--- src/rtl/tick_counter_if.sv ---
// Control and status bundle for tick_counter: run controls in, count/strobes/state out.
interface tick_counter_if #(
   parameter int MODULO = 10
);
   localparam int CW = (MODULO > 2) ? $clog2(MODULO) : 1;

   logic          start;
   logic          stop;
   logic          clr;
   logic          dir;
   logic          oneshot;
   logic [CW-1:0] count;
   logic [MODULO-1:0] led;
   logic          tick;
   logic          wrap;
   logic          running;
   logic          done;

   modport master (
      output start, stop, clr, dir, oneshot,
      input  count, led, tick, wrap, running, done
   );

   modport slave (
      input  start, stop, clr, dir, oneshot,
      output count, led, tick, wrap, running, done
   );
endinterface

--- src/rtl/tick_counter.sv ---
// Two-stage prescaled up/down modulo counter with one-hot decode and
// IDLE/RUN/PAUSE/DONE sequencing.
module tick_counter #(
   parameter int PRE1   = 50000,
   parameter int PRE2   = 100,
   parameter int MODULO = 10
) (
   input  logic          clk,
   input  logic          rst_n,
   tick_counter_if.slave bus
);
   localparam int CW  = (MODULO > 2) ? $clog2(MODULO) : 1;
   localparam int P1W = $clog2(PRE1);
   localparam int P2W = $clog2(PRE2);

   localparam logic [P1W-1:0] P1_LAST = P1W'(PRE1 - 32'sd1);
   localparam logic [P2W-1:0] P2_LAST = P2W'(PRE2 - 32'sd1);
   localparam logic [CW-1:0]  C_LAST  = CW'(MODULO - 32'sd1);
   localparam logic [P1W-1:0] P1_ZERO = {P1W{1'b0}};
   localparam logic [P2W-1:0] P2_ZERO = {P2W{1'b0}};
   localparam logic [CW-1:0]  C_ZERO  = {CW{1'b0}};
   localparam logic [CW-1:0]  C_ONE   = CW'(1'b1);

   typedef enum logic [1:0] {
      IDLE  = 2'd0,
      RUN   = 2'd1,
      PAUSE = 2'd2,
      DONE  = 2'd3
   } state_t;

   state_t            state_r, state_nxt_s;
   logic [P1W-1:0]    p1_r, p1_nxt_s;
   logic [P2W-1:0]    p2_r, p2_nxt_s;
   logic [CW-1:0]     count_r, count_nxt_s;
   logic [MODULO-1:0] led_r;
   logic              tick_s;
   logic              wrap_s;
   logic              term_s;
   logic [CW-1:0]     reload_s;

   function automatic logic [MODULO-1:0] onehot(input logic [CW-1:0] v);
      logic [MODULO-1:0] r;
      for (int i = 0; i < MODULO; i++) begin
         r[i] = (v == CW'(i));
      end
      return r;
   endfunction

   // Strobes and terminal detection derived from the current state and controls
   always_comb begin
      tick_s   = (state_r == RUN) && (p1_r == P1_LAST) && (p2_r == P2_LAST)
                 && !bus.stop && !bus.clr;
      term_s   = bus.dir ? (count_r == C_LAST) : (count_r == C_ZERO);
      wrap_s   = tick_s && term_s;
      reload_s = bus.dir ? C_ZERO : C_LAST;
   end

   // Next-state, prescaler and count update; clr beats stop beats start
   always_comb begin
      state_nxt_s = state_r;
      p1_nxt_s    = p1_r;
      p2_nxt_s    = p2_r;
      count_nxt_s = count_r;
      if (bus.clr) begin
         state_nxt_s = IDLE;
         p1_nxt_s    = P1_ZERO;
         p2_nxt_s    = P2_ZERO;
         count_nxt_s = C_ZERO;
      end else begin
         case (state_r)
            IDLE: begin
               if (!bus.stop && bus.start) begin
                  state_nxt_s = RUN;
                  p1_nxt_s    = P1_ZERO;
                  p2_nxt_s    = P2_ZERO;
                  count_nxt_s = reload_s;
               end else begin
                  state_nxt_s = IDLE;
               end
            end
            RUN: begin
               if (bus.stop) begin
                  state_nxt_s = PAUSE;
               end else begin
                  // Second stage only moves on the first stage's terminal count
                  if (p1_r == P1_LAST) begin
                     p1_nxt_s = P1_ZERO;
                     p2_nxt_s = (p2_r == P2_LAST) ? P2_ZERO : (p2_r + P2W'(1'b1));
                  end else begin
                     p1_nxt_s = p1_r + P1W'(1'b1);
                  end
                  if (wrap_s && bus.oneshot) begin
                     state_nxt_s = DONE;
                  end else if (tick_s) begin
                     if (bus.dir) begin
                        count_nxt_s = term_s ? C_ZERO : (count_r + C_ONE);
                     end else begin
                        count_nxt_s = term_s ? C_LAST : (count_r - C_ONE);
                     end
                  end else begin
                     count_nxt_s = count_r;
                  end
               end
            end
            PAUSE: begin
               if (!bus.stop && bus.start) begin
                  state_nxt_s = RUN;
               end else begin
                  state_nxt_s = PAUSE;
               end
            end
            DONE: begin
               // stop carries no meaning once finished, so it cannot block a restart
               if (bus.start) begin
                  state_nxt_s = RUN;
                  p1_nxt_s    = P1_ZERO;
                  p2_nxt_s    = P2_ZERO;
                  count_nxt_s = reload_s;
               end else begin
                  state_nxt_s = DONE;
               end
            end
            default: begin
               state_nxt_s = IDLE;
               p1_nxt_s    = P1_ZERO;
               p2_nxt_s    = P2_ZERO;
               count_nxt_s = C_ZERO;
            end
         endcase
      end
   end

   // State, prescaler, count and decoded led registers
   always_ff @(posedge clk or negedge rst_n) begin
      if (!rst_n) begin
         state_r <= IDLE;
         p1_r    <= P1_ZERO;
         p2_r    <= P2_ZERO;
         count_r <= C_ZERO;
         led_r   <= onehot(C_ZERO);
      end else begin
         state_r <= state_nxt_s;
         p1_r    <= p1_nxt_s;
         p2_r    <= p2_nxt_s;
         count_r <= count_nxt_s;
         led_r   <= onehot(count_nxt_s);
      end
   end

   assign bus.count   = count_r;
   assign bus.led     = led_r;
   assign bus.tick    = tick_s;
   assign bus.wrap    = wrap_s;
   assign bus.running = (state_r == RUN);
   assign bus.done    = (state_r == DONE);
endmodule

--- src/flat_wrapper.sv ---
// flat-port wrapper written by rule: the top's interface ports become plain ports
module tick_counter_flat 
#(
   parameter int PRE1   = 50000,
   parameter int PRE2   = 100,
   parameter int MODULO = 10
)
  (clk, rst_n, bus_start, bus_stop, bus_clr, bus_dir, bus_oneshot, bus_count, bus_led, bus_tick, bus_wrap, bus_running, bus_done);
  tick_counter_if #(.MODULO(MODULO)) bus_i ();
  input  logic clk;
  input  logic rst_n;
  input wire logic [$bits(bus_i.start)-1:0] bus_start;
  input wire logic [$bits(bus_i.stop)-1:0] bus_stop;
  input wire logic [$bits(bus_i.clr)-1:0] bus_clr;
  input wire logic [$bits(bus_i.dir)-1:0] bus_dir;
  input wire logic [$bits(bus_i.oneshot)-1:0] bus_oneshot;
  output wire logic [$bits(bus_i.count)-1:0] bus_count;
  output wire logic [$bits(bus_i.led)-1:0] bus_led;
  output wire logic [$bits(bus_i.tick)-1:0] bus_tick;
  output wire logic [$bits(bus_i.wrap)-1:0] bus_wrap;
  output wire logic [$bits(bus_i.running)-1:0] bus_running;
  output wire logic [$bits(bus_i.done)-1:0] bus_done;
  assign bus_i.start = bus_start;
  assign bus_i.stop = bus_stop;
  assign bus_i.clr = bus_clr;
  assign bus_i.dir = bus_dir;
  assign bus_i.oneshot = bus_oneshot;
  assign bus_count = bus_i.count;
  assign bus_led = bus_i.led;
  assign bus_tick = bus_i.tick;
  assign bus_wrap = bus_i.wrap;
  assign bus_running = bus_i.running;
  assign bus_done = bus_i.done;
  tick_counter #(.PRE1(PRE1), .PRE2(PRE2), .MODULO(MODULO)) u_core (.clk(clk), .rst_n(rst_n), .bus(bus_i));
endmodule
--- config.mk ---
export PLATFORM = asap7
export DESIGN_NAME = tick_counter_flat
export DESIGN_NICKNAME = d
export VERILOG_FILES = /design/src/rtl/tick_counter_if.sv /design/src/rtl/tick_counter.sv /design/src/flat_wrapper.sv
export SDC_FILE = /design/constraint.sdc
export NUM_CORES = 1
export LEC_CHECK = 0
export ABC_AREA = 0
export BUFFER_PORTS_ARGS = -buffer_cell BUFx2_ASAP7_75t_R
export CORE_ASPECT_RATIO = 1.1
export CORE_MARGIN = 3
export CORE_UTILIZATION = 54
export CORNER = BC
export DETAILED_ROUTE_END_ITERATION = 12
export MAX_ROUTING_LAYER = M5
export PLACE_DENSITY = 0.86
export SETUP_SLACK_MARGIN = 40.0
export SLEW_MARGIN = 20
export SYNTH_ARGS = -nofsm -noshare
export SYNTH_HDL_FRONTEND = slang
export SYNTH_SLANG_ARGS = --single-unit
--- constraint.sdc ---
# times in ps, capacitances in fF
create_clock -name clk -period 260 [get_ports clk]
set_input_delay 13 -clock clk [delete_from_list [all_inputs] [get_ports clk]]
set_output_delay 13 -clock clk [all_outputs]
set_load 3 [all_outputs]
Word-level counts from Yosys, hierarchy flattened
Cells that the tools add are included.
- word-level logic and storage cells: 76
- register bits after elaboration: 39
- output and inout port bits: 18
- input port bits: 7
- mux-type cells: 32
- reduce and logical (&&, ||, !) cells: 15
- equality and inequality tests: 20
- add/sub/neg operators: 4
- operators by type and width (cell ; count):
    $mux W16 ; 5
    $pmux W16 S3 ; 1
    $mux W7 ; 6
    $mux W4 ; 10
    $pmux W7 S3 ; 1
    $add A16 B1 Y16 const B ; 1
    $eq A16 B16 Y1 const B ; 1
    $eq A4 B3 Y1 const B ; 4
    $eq A4 B4 Y1 const B ; 3
    $pmux W4 S3 ; 1
    $mux W2 ; 5
    $eq A4 B2 Y1 const B ; 2
    $logic_not A4 Y1 ; 2
    $pmux W2 S4 ; 1
    $add A7 B1 Y7 const B ; 1
    $eq A7 B7 Y1 const B ; 1
    $logic_and A1 B1 Y1 ; 7
    $ne A3 B2 Y1 const B ; 2
    $ne A3 B3 Y1 const B ; 2
    $reduce_and A5 Y1 ; 1
    $add A4 B1 Y4 const B ; 1
    $eq A2 B2 Y1 const B ; 2
    $eq A4 B1 Y1 const B ; 1
    $ne A4 B3 Y1 const B ; 1
    7 further kinds ; 9

Longest topological paths before layout
Gate-level depths: netlist (run 1).
- depth after elaboration: 12
- gate-level depth with buffers: 10
- mapped depth without buffers: 8

Worst setup path before layout (run 1)
Ideal clock, no wire load.
- kind: reg2reg
- start: register u_core.p1_r[4]
- end: register u_core.led_r[6], in the netlist u_core.bus.led[6]
- buffers on the path: 0
- required time: 245.1 ps
- clock period less this slack: 251.1 ps
- stages on the path, launching flop included: 9
- arrival: 236.2 ps
- library setup time: 14.9 ps
- setup slack: 8.9 ps
- cells stage by stage: DFFASRHQNx1 > INVx2 > OR4x1 > OR5x1 > OR5x1 > OA211x2 > OR2x6 > INVx8 > AND4x2
- longest elaborated chain between the ends: 12
- elaborated cells between the ends (all ways): 13
- those cells by class: 2 x eq/ne; 5 x mux; 6 x reduce/logical
- RTL lines (what ; line ; source):
    start, declared ; tick_counter.sv:32 ; logic [P1W-1:0] p1_r, p1_nxt_s;
    start signal, assigned ; tick_counter.sv:143 ; p1_r <= p1_nxt_s;
    $eq A16 B16 Y1 (*) ; tick_counter.sv:51 ; tick_s = (state_r == RUN) && (p1_r == P1_LAST) && (p2_r == P2_LAST)
    $logic_and A1 B1 Y1 (*) (2 in a row) ; tick_counter.sv:51 ;
    $logic_and A1 B1 Y1 (*) (2 in a row) ; tick_counter.sv:52 ; && !bus.stop && !bus.clr;
    $logic_and A1 B1 Y1 ; tick_counter.sv:54 ; wrap_s = tick_s && term_s;
    $logic_and A1 B1 Y1 ; tick_counter.sv:92 ; if (wrap_s && bus.oneshot) begin
    $mux W4 (*) ; tick_counter.sv:92 ;
    $mux W4 (*) ; tick_counter.sv:82 ; if (bus.stop) begin
    $pmux W4 S3 (*) ; tick_counter.sv:70 ; case (state_r)
    $mux W4 (*) ; tick_counter.sv:64 ; if (bus.clr) begin
    named net u_core.count_nxt_s[2] ; tick_counter.sv:34 ; logic [CW-1:0] count_r, count_nxt_s;
    $eq A4 B3 Y1 (*) ; tick_counter.sv:44 ; r[i] = (v == CW'(i));
    end signal, assigned ; tick_counter.sv:140 ; led_r <= onehot(C_ZERO);
    end signal, assigned ; tick_counter.sv:146 ; led_r <= onehot(count_nxt_s);
    end, declared ; tick_counter.sv:35 ; logic [MODULO-1:0] led_r;
The timed path passes the listed nets; every way through them passes the cells marked *.
A chain may end at the register's enable or synchronous reset.

Final worst setup path (run 1)
Ends and elaborated chain as after synthesis.

==> flow_results.org, run 1 <==
** Run status
- Run status :: complete, no violations

** Yosys
- Mean instance size in the synthesized netlist :: 0.134 um2
- In the synthesized netlist the dominant register cell turns out to be DFFASRHQNx1.
- By instance count, the leading cell after synthesis is DFFASRHQNx1.
- Part of the Yosys area used for sequential elements :: 38.7%
- The synthesized netlist occupies a cell area of 38.2 um2.
- Proportion of register bits with asynchronous set or reset after synthesis :: 100%
- Proportion of netlist area held by the largest area contributor :: 38.7%
- DFFASRHQNx1 takes more of the synthesized area than any other cell.
- Cell types occupying the most area after synthesis :: DFFASRHQNx1 (39%), AND3x1 (5.5%), OR3x1 (4.8%)
- The commonest cells after synthesis are DFFASRHQNx1 (39), INVx1 (30), AND3x1 (24), OR3x1 (21).
- In this run, synthesis produced a sequential element count of 39.
- Number of warnings printed during yosys synthesis :: 1
- The cell count after synthesis came out at 286.
- Number of distinct library cells after synthesis :: 42

** STA
- Setup violations remaining at the end of the flow were counted as 0.
- Actual transition at the worst max-transition pin :: 129 ps
- Final Hold Fails :: 0
- Max Freq :: 4060 MHz
- The smallest clock period supported by the final layout is computed as 246 ps.
- Dividing the final minimum period by the clock period gives 94.8%.
- Headroom to the max-slew limit came out at 59.6%.
- Final-layout setup total negative slack :: 0 ps
- The max-slew violation count was 0.
- Between clock sinks in the finished design, the worst skew comes to 3.04 ps.
- Setup repair after global routing could not meet its margin everywhere.

** CTS
- Insertion delay to the later sink of the worst-skew pair :: 39 ps
- The clock drives 39 sinks.
- TritonCTS built the clock tree.
- Clock-pin transition on the worst setup and hold timing paths :: 25 ps
- Buffers from clock root to sink, at most :: 2
- TritonCTS Buffers :: 5
- Maximum level of the CTS H-tree :: 2
- CTS placed an instance of BUFx2 at the clock tree root.

** Detailed routing
- DRC violation total after the first TritonRoute iteration :: 101
- Vias post-DR :: 3169
- Average wire length per cell after detail routing :: 1.81 um
- Remaining antenna violation count after routing :: 0
- Post-DR vias/cell :: 6.66
- For this run, design rule violations remaining after detail routing come to 0.
- The pre-antenna-repair detailed-routing pass consisted of 4 iterations.
- Total length of routed wires :: 861 um

** Floorplan
- X dimension of the die :: 14.0 um
- The initial utilization of the core area, before any placement, comes to 57.2%.
- Row generation in the floorplan step produced 31 rows.
- The die covers 208 um2.
- The floorplan step set the die height to 14.8 um.
- Placeable core region :: 66.9 um2
- 25 I/O pins were placed.

** Worst setup path
- Worst r2r dst :: u_core.bus.led[6]$_DFF_PN0_
- Startpoint kind of the worst setup timing path :: flop
- Among all stages on the critical path, the largest delay is contributed by DFFASRHQNx1.
- The worst register-to-register path begins at u_core.p1_r[4]$_DFFE_PN0P_.
- Counting stages on the worst path, the most repeated cell is OR5x1.
- Buffers plus inverters on the worst setup path :: 2
- CP arrival :: 273 ps
- The critical path ends at u_core.bus.led[6]$_DFF_PN0_.
- CP Depth :: 8
- Across all register-to-register paths, the minimum setup slack is 14 ps.
- Critical Path Sink Type :: flop
- Critical path type :: reg2reg
- In this run the worst path has a maximum fanout of 4.
- STA puts the critical path data required time at 287 ps.
- On the critical path the largest part of the delay comes from simple AND/OR/NAND/NOR gates.
- Traced cell by cell, the critical path runs through INVx2 > OR4x1 > OR5x1 > OR5x1 > OA211x2 > OR2x6 > INVx8 > AND4x2.
- Critical Path Source :: u_core.p1_r[4]$_DFFE_PN0P_
- Reg2Reg Depth :: 8
- On the worst path, the slowest cell contributes a delay of 49 ps.

** GRT
- Global routing consumed, on the M4 layer, 1.22% of the routing resources.
- The via count of the first global-routing pass is 2909.
- Busiest metal layer after global routing :: M2
- The total overflow left after global routing is 0.
- For this run, global-route usage on M3 was measured as 10.3%.
- The first global-routing pass estimated 1370 um of wire.
- Global-route usage over all layers :: 6.25%
- Pin count of the biggest net entering global routing :: 40
- Routing usage on M2 :: 10.5%

** Final layout
- Relative to the synthesized area, the layout overhead comes to 30.4%.
- Area of all placed cells without fillers :: 49.9 um2
- Fraction of final layout cells with drive strength greater than 1 :: 43.5%
- Counting the fill cells in the layout gives 295.
- Number of diodes :: 0
- NumNets Final :: 420

** Pwr
- The analysis attributes to cell leakage a power of 0.0307 uW.
- Across the VDD grid, the largest voltage drop is 2770 uV.
- Total power divided by cell area :: 8670 mW/mm2

** Placed design
- Final weighted congestion of routability-driven global placement :: 0.638
- Half-perimeter wire length of the detailed placement result :: 609 um
- In this run the cell area measured after placement is 44.4 um2.
- Count of port buffers added during placement :: 24

** Worst hold path
- The path class of the tightest hold or removal check is in2reg.

** Job
- Max-Cap Viols :: 0
## worst min path at each step
stage,start,endpoint,slack (ps),cells after the start
final,bus_stop,u_core.p1_r[12]$_DFFE_PN0P_,3,3
after global routing,bus_stop,u_core.p1_r[12]$_DFFE_PN0P_,2,3
after CTS,bus_stop,u_core.p1_r[12]$_DFFE_PN0P_,2,3
after detailed placement,rst_n,u_core.p1_r[9]$_DFFE_PN0P_,40,1
after global placement,rst_n,u_core.p1_r[11]$_DFFE_PN0P_,39,1
after floorplan,rst_n,u_core.bus.led[0]$_DFF_PN1_,-13,0
## layout make-up
type | count | area, um2 | area share, %
timing repair buffer | 98 | 8.49 | 17.0
clock buffer | 8 | 0.787 | 1.58
tie | 39 | 1.71 | 3.42
inverter | 37 | 1.88 | 3.77
tap | 62 | 1.81 | 3.62
sequential | 39 | 14.8 | 29.6
multi-input combinational | 193 | 20.4 | 41.0
## report_power, final
group / total [uW] / switching [uW] / leakage [uW] / internal [uW]
Combinational: 144 / 74.8 / 0.0262 / 69.4
Sequential: 151 / 8.07 / 0.00395 / 143
Clock: 138 / 72.3 / 0.000565 / 65.3
Total: 433 / 155 / 0.0307 / 277
## layer usage
metal  vias to the layer above  wire, um
M7                           -         0
M6                           0         0
M5                           0        16
M4                          20        78
M3                         216       464
M2                        1724       301
M1                        1209         -
## metrics by stage
stage               hold WS (ps)  worst slack, ps  utilization, %  cells  power (uW)
floorplan                  -12.8             10.9               -    324         258
global placement            39.2             14.4            66.4    422         272
detailed placement          40.3             10.5            66.4    422         273
CTS                         2.24             11.9            72.2    462         426
global route                2.16             8.06            74.6    476         446
finish                      3.18             13.6            74.6    476         433
## tightest hold or removal path: stages
cell and delay, ps:
BUFx2 18, OR5x1 19, OAI21x1 6
## flip-flops by register name, indices dropped and copies added (netlist names)
name              cells
u_core.bus.count      4
u_core.p1_r          16
u_core.state_r        2
u_core.bus.led       10
u_core.p2_r           7
## what timing repair did
action,CTS,global route
resized for setup,9,8
setup buffers,30,14
endpoints found under the setup margin,26,30
hold buffers,2,0
pin swaps,17,29
endpoints found under the hold margin,39,0
## kinds of logic (layout without fill, tap and decap cells)
group	Yosys count	in the layout	synth area share (%)
DFF	39	39	38.7
other	1	39	0.114
buffers and inverters	53	143	9.00
xor gates and xnor gates	7	7	2.97
and+or+nand+nor	131	131	32.8
AOI/OAI and AO/OA	55	55	16.4
## cell usage in the layout (no fill, tap or decap), types with 8 or more instances in the layout
cell type	count
AO21x1	14
OR4x1	14
NOR2x1	11
OAI21x1	11
AND2x2	11
OA211x2	8
AND3x1	23
DFFASRHQNx1	39
OR3x1	18
NAND2x1	12
OA21x2	10
TIEHIx1	39
INVx1	28
BUFx2	30
BUFx3	69
Note: power is estimated with default switching activity, not from simulation.
==> inputs of run 2 (changes only) <==
--- a/config.mk
+++ b/config.mk
@@ -7,13 +7,14 @@
 export LEC_CHECK = 0
 export ABC_AREA = 0
 export BUFFER_PORTS_ARGS = -buffer_cell BUFx2_ASAP7_75t_R
+export CAP_MARGIN = 10
 export CORE_ASPECT_RATIO = 1.1
 export CORE_MARGIN = 3
-export CORE_UTILIZATION = 54
+export CORE_UTILIZATION = 30
 export CORNER = BC
 export DETAILED_ROUTE_END_ITERATION = 12
 export MAX_ROUTING_LAYER = M5
-export PLACE_DENSITY = 0.86
+export PLACE_DENSITY = 0.5
 export SETUP_SLACK_MARGIN = 40.0
 export SLEW_MARGIN = 20
 export SYNTH_ARGS = -nofsm -noshare
==> run 2 against run 1 <==
Core utilization shrank 33 points. Maximum frequency is 0.42% higher. Critical path depth did not move. Final area increased by 2.0%. Global-route usage decreased by 1.5 points. Die area up 44%. Largest cell class unchanged.
==> flow_results.org, run 2 (synthesized netlist as in run 1, its figures left out) <==
** Floorplan
- The total die area is 299 um2 (was 208 um2).
- The starting density of the core was 31.5% (was 57.2%).
- Placeable core region :: 121 um2 (was 66.9 um2)
- Num ports :: 25 (unchanged)
- The die outline width came to 16.8 um (was 14.0 um).
- Number of cell rows :: 42 (was 31)
- The height of the die is 17.8 um (was 14.8 um).

** Run status
- Run status :: complete, no violations (unchanged)

** Detailed routing
- DRC Markers :: 0 (unchanged)
- The count of nets left with antenna violations after detail routing came to 0 (unchanged).
- The final wirelength is 904 um (was 861 um).
- Post-DR vias/cell :: 6.07 (was 6.66)
- The vias after detailed routing is 3015 (was 3169).
- Drt pass-1 iters :: 4 (unchanged)
- Average wire length per cell after detail routing :: 1.82 um (was 1.81 um)
- DRC violation total after the first TritonRoute iteration :: 48 (was 101)

** STA
- Max Freq :: 4080 MHz (was 4060 MHz)
- Final count of pins violating max slew :: 0 (unchanged)
- Worst Hold Margin :: 8.07 ps (was 3.18 ps)
- The hold violation count in the final report came to 0 (unchanged).
- The setup skew after layout is 3.11 ps (was 3.04 ps).
- Total setup violations reported at the end of the flow :: 0 (unchanged)
- Post-layout min period :: 245 ps (was 246 ps)
- The aggregate negative setup slack is 0 ps (unchanged).
- Setup repair after global routing missed its margin: yes (unchanged).
- Max transition margin :: 80.1% (was 59.6%)
- The slew at the pin with the worst max-slew slack came to 63.5 ps (was 129 ps).
- Crit share post-route :: 94.4% (was 94.8%)

** Worst setup path
- The arrival time of the worst setup path was 274 ps (was 273 ps).
- The start-to-end type of the worst setup path is reg2reg (unchanged).
- Buffers plus inverters on the worst setup path :: 2 (unchanged)
- The launch point of the worst path is u_core.p1_r[12]$_DFFE_PN0P_ (was u_core.p1_r[4]$_DFFE_PN0P_).
- CP top delay family :: simple AND/OR/NAND/NOR gates (unchanged)
- The worst flop-to-flop path startpoint was u_core.p1_r[12]$_DFFE_PN0P_ (was u_core.p1_r[4]$_DFFE_PN0P_).
- Critical path's slowest cell :: DFFASRHQNx1 (unchanged)
- Worst r2r dst :: u_core.bus.led[6]$_DFF_PN0_ (unchanged)
- The number of stages on the worst setup path is 8 (unchanged).
- Reg2Reg Depth :: 8 (unchanged)
- The cell repeated most along the worst path was OR5x1 (unchanged).
- The worst-path maximum fanout is 4 (unchanged).
- Startpoint kind of the worst setup timing path :: flop (unchanged)
- The biggest cell delay along the critical path is 44 ps (was 49 ps).
- The setup slack of the worst register-to-register path is 15 ps (was 14 ps).
- The required time reported for the critical path endpoint is 289 ps (was 287 ps).
- CP Capture Point :: u_core.bus.led[6]$_DFF_PN0_ (unchanged)
- Cells traversed along the worst timing path: INVx1 > OR4x1 > OR5x1 > OR5x1 > OA211x2 > OR2x6 > INVx8 > AND4x2 (was INVx2 > OR4x1 > OR5x1 > OR5x1 > OA211x2 > OR2x6 > INVx8 > AND4x2).
- The endpoint class of the critical path is a flop (unchanged).

** CTS
- Buffers from clock root to sink, at most :: 2 (unchanged)
- TritonCTS Buffers :: 5 (unchanged)
- The clock latency of the later-clocked register in the worst-skew pair came to 43 ps (was 39 ps).
- Clock root buffer :: BUFx4 (was BUFx2)
- The number of H-tree branching levels was 2 (unchanged).
- Clock-pin transition on the worst setup and hold timing paths :: 18 ps (was 25 ps)
- The TritonCTS sink count is 39 (unchanged).
- TritonCTS clock tree :: done (unchanged)

** Placed design
- Count of port buffers added during placement :: 24 (unchanged)
- The final estimated routing congestion in global placement is 0.576 (was 0.638).
- The number of placed instances with taps included is 449 (was 422).
- Half-perimeter wire length of the detailed placement result :: 674 um (was 609 um)

** GRT
- Global-route wire length before repair :: 1440 um (was 1370 um)
- Via count of the first global-routing pass :: 2842 (was 2909)
- The global router's overall resource usage came to 4.73% (was 6.25%).
- The pin count of the biggest net entering global routing was 21 (was 40).
- The total congestion overflow after global routing came to 0 (unchanged).

** Final layout
- The area of the multi-input gates was 20.4 um2 (about the same).
- The count of filler cells inserted in the layout came to 689 (was 295).
- Top register by number of flip-flops :: u_core.p1_r (unchanged)
- The register cell area after layout is 14.8 um2 (unchanged).
- Commonest cells after routing, fill and taps aside: BUFx3 (56), DFFASRHQNx1 (39), TIEHIx1 (39) (was BUFx3 (69), DFFASRHQNx1 (39), TIEHIx1 (39)).
- The flip-flop count of the largest register, all copies and words added is 16 (unchanged).
- The number of nets in the layout is 419 (was 420).
- The count of inserted antenna diode cells came to 0 (unchanged).
- The utilization after layout is 42.0% (was 74.6%).
- The most frequent standard cell in the layout excluding fill and tap cells was BUFx3 (unchanged).
- The number of standard cells in the layout, taps in and fillers out came to 497 (was 476).
- Post-synthesis to final-layout area growth :: 33.1% (was 30.4%)
- The fraction of layout instances using a drive strength above 1 came to 42.9% (was 43.5%).

** Pwr
- Total power divided by cell area :: 9100 mW/mm2 (was 8670 mW/mm2)
- The static leakage power was 0.0306 uW (was 0.0307 uW).
- Worst-case vdd ir drop :: 3080 uV (was 2770 uV)

** Worst hold path
- Worst hold path type :: in2reg (unchanged)

** Job
- The max-cap check violation count is 0 (unchanged).
-- run 2: cell types whose count changed in the layout (fill, tap and decap cells not counted), sizes merged --
cell,delta
BUF,-1
-- run 2: cell type report --
| class | instances | area share [%] |
|---|---|---|
| clock buffer | 8 | 1.75 |
| inverter | 37 | 3.70 |
| tap | 84 | 4.81 |
| multi-input combinational | 193 | 40.0 |
| tie | 39 | 3.35 |
| sequential | 39 | 29.0 |
| timing repair buffer | 97 | 17.3 |
-- run 2: per-stage QoR --
| step | setup WS, ps | area, um2 | power, uW |
|---|---|---|---|
| 6_report | 14.6 | 50.9 | 463 |
| 3_3_place_gp | 13.2 | 45.7 | 281 |
| 5_1_grt | 9.80 | 50.9 | 481 |
| 4_1_cts | 11.5 | 49.6 | 455 |
| 2_1_floorplan | 10.9 | 40.3 | 258 |
| 3_5_place_dp | 12.2 | 45.7 | 281 |
-- run 2: routing by layer --
| metal | wire [um] | global-route usage (%) | up-vias |
|---|---|---|---|
| M1 | - | - | 1208 |
| M2 | 389 | 8.36 | 1688 |
| M3 | 461 | 7.50 | 100 |
| M4 | 42 | 0.907 | 19 |
| M5 | 11 | 0.706 | 0 |
| M6 | 0 | - | 0 |
| M7 | 0 | - | - |
-- run 2: repair_timing --
item	in CTS	in global routing
hold buffers	6	0
resized for setup	11	10
gates cloned	1	0
hold endpoints to repair	22	0
setup buffers	24	9
pin swaps	19	20
endpoints found under the setup margin	28	37
-- run 2: worst min-delay path by stage --
stage          startpoint                     endpoint  slack, ps  depth (start not counted)
2_1_floorplan       rst_n  u_core.bus.led[0]$_DFF_PN1_        -13                          0
3_3_place_gp        rst_n  u_core.p1_r[15]$_DFFE_PN0P_         25                          1
3_5_place_dp        rst_n  u_core.p1_r[15]$_DFFE_PN0P_         25                          1
4_1_cts          bus_stop  u_core.p1_r[12]$_DFFE_PN0P_          8                          4
5_1_grt          bus_stop  u_core.p1_r[12]$_DFFE_PN0P_          9                          4
6_report         bus_stop  u_core.p1_r[12]$_DFFE_PN0P_          8                          4
-- run 2: power breakdown --
group	switching (uW)	internal [uW]
combinational	78.5	79.5
clock	74.1	81.7
sequential	5.84	143
total	159	305
-- run 2: worst min-delay path: stages --
cell	delay, ps
BUFx2	11
BUFx3	16
OR5x1	17
OAI21x1	6
==> inputs of run 3 (changes only) <==
--- a/config.mk
+++ b/config.mk
@@ -14,7 +14,7 @@
 export CORNER = BC
 export DETAILED_ROUTE_END_ITERATION = 12
 export MAX_ROUTING_LAYER = M5
-export PLACE_DENSITY = 0.5
+export PLACE_DENSITY = 0.49
 export SETUP_SLACK_MARGIN = 40.0
 export SLEW_MARGIN = 20
 export SYNTH_ARGS = -nofsm -noshare
==> constraint.sdc (replaced) <==
# times in ps, capacitances in fF
create_clock -name clk -period 230 [get_ports clk]
set_input_delay 11.5 -clock clk [delete_from_list [all_inputs] [get_ports clk]]
set_output_delay 11.5 -clock clk [all_outputs]
set_load 3 [all_outputs]
==> run 3 against run 2 <==
Critical endpoint unchanged. Via count rose by 4.4%. Global-route usage barely moved. Combinational power rose by 16%. Die area did not move. The run now ends with setup timing unresolved. Largest power group is now clock.
==> flow_results.org, run 3 (synthesized netlist as in run 1, its figures left out) <==
** Job
- Max-Cap Viols :: 0 (unchanged)

** Final layout
- Max FFs per register :: 16 (unchanged)
- Leading cell type in the layout, fill and taps excluded :: BUFx3 (unchanged)
- Post-synthesis to final-layout area growth :: 39.2% (was 33.1%)
- The count of inserted antenna diode cells came to 0 (unchanged).
- Fraction of final layout cells with drive strength greater than 1 :: 45.3% (was 42.9%)
- Commonest cells after routing, fill and taps aside: BUFx3 (73), DFFASRHQNx1 (39), TIEHIx1 (39) (was BUFx3 (56), DFFASRHQNx1 (39), TIEHIx1 (39)).
- Post-route insts no fill :: 519 (was 497)
- The utilization after layout came to 43.9% (was 42.0%).
- The number of nets in the layout came to 441 (was 419).
- Area of all placed cells without fillers :: 53.2 um2 (was 50.9 um2)
- Top register by number of flip-flops :: u_core.p1_r (unchanged)

** STA
- Final count of pins violating max slew :: 0 (unchanged)
- The remaining max-slew budget at the tightest pin is 72.7% (was 80.1%).
- Post-layout min period :: 239 ps (was 245 ps)
- The hold violation count in the final report came to 0 (unchanged).
- The fraction of the cycle the final worst path needs came to 104% (was 94.4%).
- Layout Skew :: 3.01 ps (was 3.11 ps)
- Actual transition at the worst max-transition pin :: 87.5 ps (was 63.5 ps)
- Total setup violations reported at the end of the flow :: 14 (was 0)
- PnR worst setup slack :: -8.68 ps (was 14.6 ps)
- Worst Hold Margin :: 4.97 ps (was 8.07 ps)
- The timing-limited maximum frequency came to 4190 MHz (was 4080 MHz).
- Setup repair after global routing missed its margin :: yes (unchanged)

** GRT
- Global-route usage over all layers :: 4.71% (was 4.73%)
- The wire length of the first global-routing pass came to 1430 um (was 1440 um).
- Pin count of the biggest net entering global routing :: 25 (was 21)
- Via count of the first global-routing pass :: 2924 (was 2842)
- The total congestion overflow after global routing came to 0 (unchanged).

** Worst setup path
- Cells traversed along the worst timing path: BUFx3 > NOR2x1 > AND5x1 > NAND2x1 > OR5x1 > OA211x2 > OR2x6 > INVx8 > AND4x2 (was INVx1 > OR4x1 > OR5x1 > OR5x1 > OA211x2 > OR2x6 > INVx8 > AND4x2).
- The endpoint of the most critical register-to-register path was u_core.bus.led[6]$_DFF_PN0_ (unchanged).
- The worst-path maximum fanout came to 4 (unchanged).
- Flop2flop setup slack :: -9 ps (was 15 ps)
- CP Capture Point :: u_core.bus.led[6]$_DFF_PN0_ (unchanged)
- Startpoint kind of the worst setup timing path :: flop (unchanged)
- The number of stages on the worst setup path came to 9 (was 8).
- The endpoint class of the critical path is a flop (unchanged).
- Buffers plus inverters on the worst setup path :: 2 (unchanged)
- The worst flop-to-flop path startpoint is u_core.p2_r[1]$_DFFE_PN0P_ (was u_core.p1_r[12]$_DFFE_PN0P_).
- The required time reported for the critical path endpoint was 261 ps (was 289 ps).
- The biggest cell delay along the critical path was 47 ps (was 44 ps).
- The arrival time of the worst setup path was 269 ps (was 274 ps).
- The number of cells traversed by the worst register-to-register path is 9 (was 8).
- Critical Path Source :: u_core.p2_r[1]$_DFFE_PN0P_ (was u_core.p1_r[12]$_DFFE_PN0P_)
- CP top delay family :: simple AND/OR/NAND/NOR gates (unchanged)
- Critical path type :: reg2reg (unchanged)
- Critical path's slowest cell :: DFFASRHQNx1 (unchanged)

** Pwr
- Total power divided by cell area :: 10200 mW/mm2 (was 9100 mW/mm2)
- The clock power share is 35.6% (was 33.7%).
- Leakage :: 0.0338 uW (was 0.0306 uW)
- The power spent charging and discharging nets was 187 uW (was 159 uW).
- Combinational Power Share :: 33.5% (was 34.1%)
- The peak supply drop came to 3510 uV (was 3080 uV).
- Switching Share :: 34.3% (was 34.2%)
- Internal power contribution :: 358 uW (was 305 uW)
- Relative contribution of sequential cells to total power :: 30.9% (was 32.2%)

** Placed design
- The placement-stage cell area is 49.3 um2 (was 45.7 um2).
- The number of buffers added on ports came to 24 (unchanged).
- The final estimated routing congestion in global placement was 0.627 (was 0.576).
- Half-perimeter wire length of the detailed placement result :: 706 um (was 674 um)
- Post-Place Cells :: 488 (was 449)

** CTS
- Buffers from clock root to sink, at most :: 2 (unchanged)
- The clock latency of the later-clocked register in the worst-skew pair is 43 ps (about the same).
- Maximum level of the CTS H-tree :: 2 (unchanged)
- The clock buffer count from CTS was 5 (unchanged).
- Clock-pin transition on the worst setup and hold timing paths :: 19 ps (was 18 ps)
- Clock root buffer :: BUFx4 (unchanged)
- Sinks on Clock Net :: 39 (unchanged)
- TritonCTS clock tree :: done (unchanged)

** Floorplan
- Number of cell rows :: 42 (unchanged)
- The total I/O pin count was 25 (unchanged).
- The floorplan core area was 121 um2 (unchanged).
- Initial Utilization :: 31.5% (unchanged)
- Total die area :: 299 um2 (unchanged)
- Die height :: 17.8 um (unchanged)
- The die outline width is 16.8 um (unchanged).

** Detailed routing
- The number of design-rule violations left by the first detailed-router iteration is 60 (was 48).
- Total length of routed wires :: 916 um (was 904 um)
- The vias after detailed routing came to 3148 (was 3015).
- Post-DR vias/cell :: 6.07 (about the same)
- The count of nets left with antenna violations after detail routing is 0 (unchanged).
- DRC Markers :: 0 (unchanged)
- Drt pass-1 iters :: 4 (unchanged)
- The detail-routed net length per standard cell came to 1.76 um (was 1.82 um).

** Run status
- Run status: finished, violations left (was complete, no violations).
- The final reports fail on setup timing.

** Worst hold path
- Worst hold path type :: in2reg (unchanged)
==> run 3: worst min-delay path by stage <==
stage             from  cells after the start                       endpoint
4_1_cts        bus_clr                      4  u_core.state_r[0]$_DFFE_PN0P_
2_1_floorplan    rst_n                      0    u_core.bus.led[0]$_DFF_PN1_
6_report       bus_clr                      4  u_core.state_r[0]$_DFFE_PN0P_
3_3_place_gp     rst_n                      1     u_core.p1_r[7]$_DFFE_PN0P_
3_5_place_dp     rst_n                      1    u_core.p1_r[10]$_DFFE_PN0P_
5_1_grt        bus_clr                      4  u_core.state_r[0]$_DFFE_PN0P_
==> run 3: cell type report <==
class	instances	area (um2)
fill	649	68.0
multi-input combinational	193	20.3
sequential	39	14.8
timing repair buffer	119	11.1
tap	84	2.45
inverter	37	1.90
tie	39	1.71
clock buffer	7	0.919
clock inverter	1	0.0729
==> run 3: worst min-delay path, cell delays in order <==
cell and delay (ps):
BUFx2 10, BUFx2 16, BUFx2 16, NOR2x1 8
==> run 3: routing by layer <==
| layer | track usage [%] | up-vias | wire (um) |
|---|---|---|---|
| M7 | - | - | 0 |
| M6 | - | 0 | 0 |
| M5 | 0.824 | 0 | 19 |
| M4 | 0.959 | 20 | 47 |
| M3 | 7.33 | 104 | 464 |
| M2 | 8.35 | 1772 | 384 |
| M1 | - | 1252 | - |
==> run 3: power groups by stage <==
stage               Clock [uW]  Sequential [uW]  Combinational, uW
finish                     194              168                183
global route               204              169                191
CTS                        199              169                176
detailed placement           0              174                159
global placement             0              174                159
floorplan                    0              172                124
==> run 3: timing repair <==
item,4_1_cts,5_1_grt
setup endpoints to repair,39,39
gates resized for setup,18,8
pin swaps,33,24
setup buffers,9,6
gates cloned,1,0
hold buffers,7,0
endpoints found under the hold margin,27,0
==> run 3: metrics by stage <==
| step | total power, uW | setup TNS, ps | worst slack (ps) |
|---|---|---|---|
| floorplan | 296 | -107 | -19.1 |
| global placement | 333 | -50.8 | -8.24 |
| detailed placement | 333 | -64.5 | -9.91 |
| CTS | 544 | -46.2 | -8.26 |
| global route | 564 | -187 | -16.2 |
| finish | 545 | -50.1 | -8.68 |
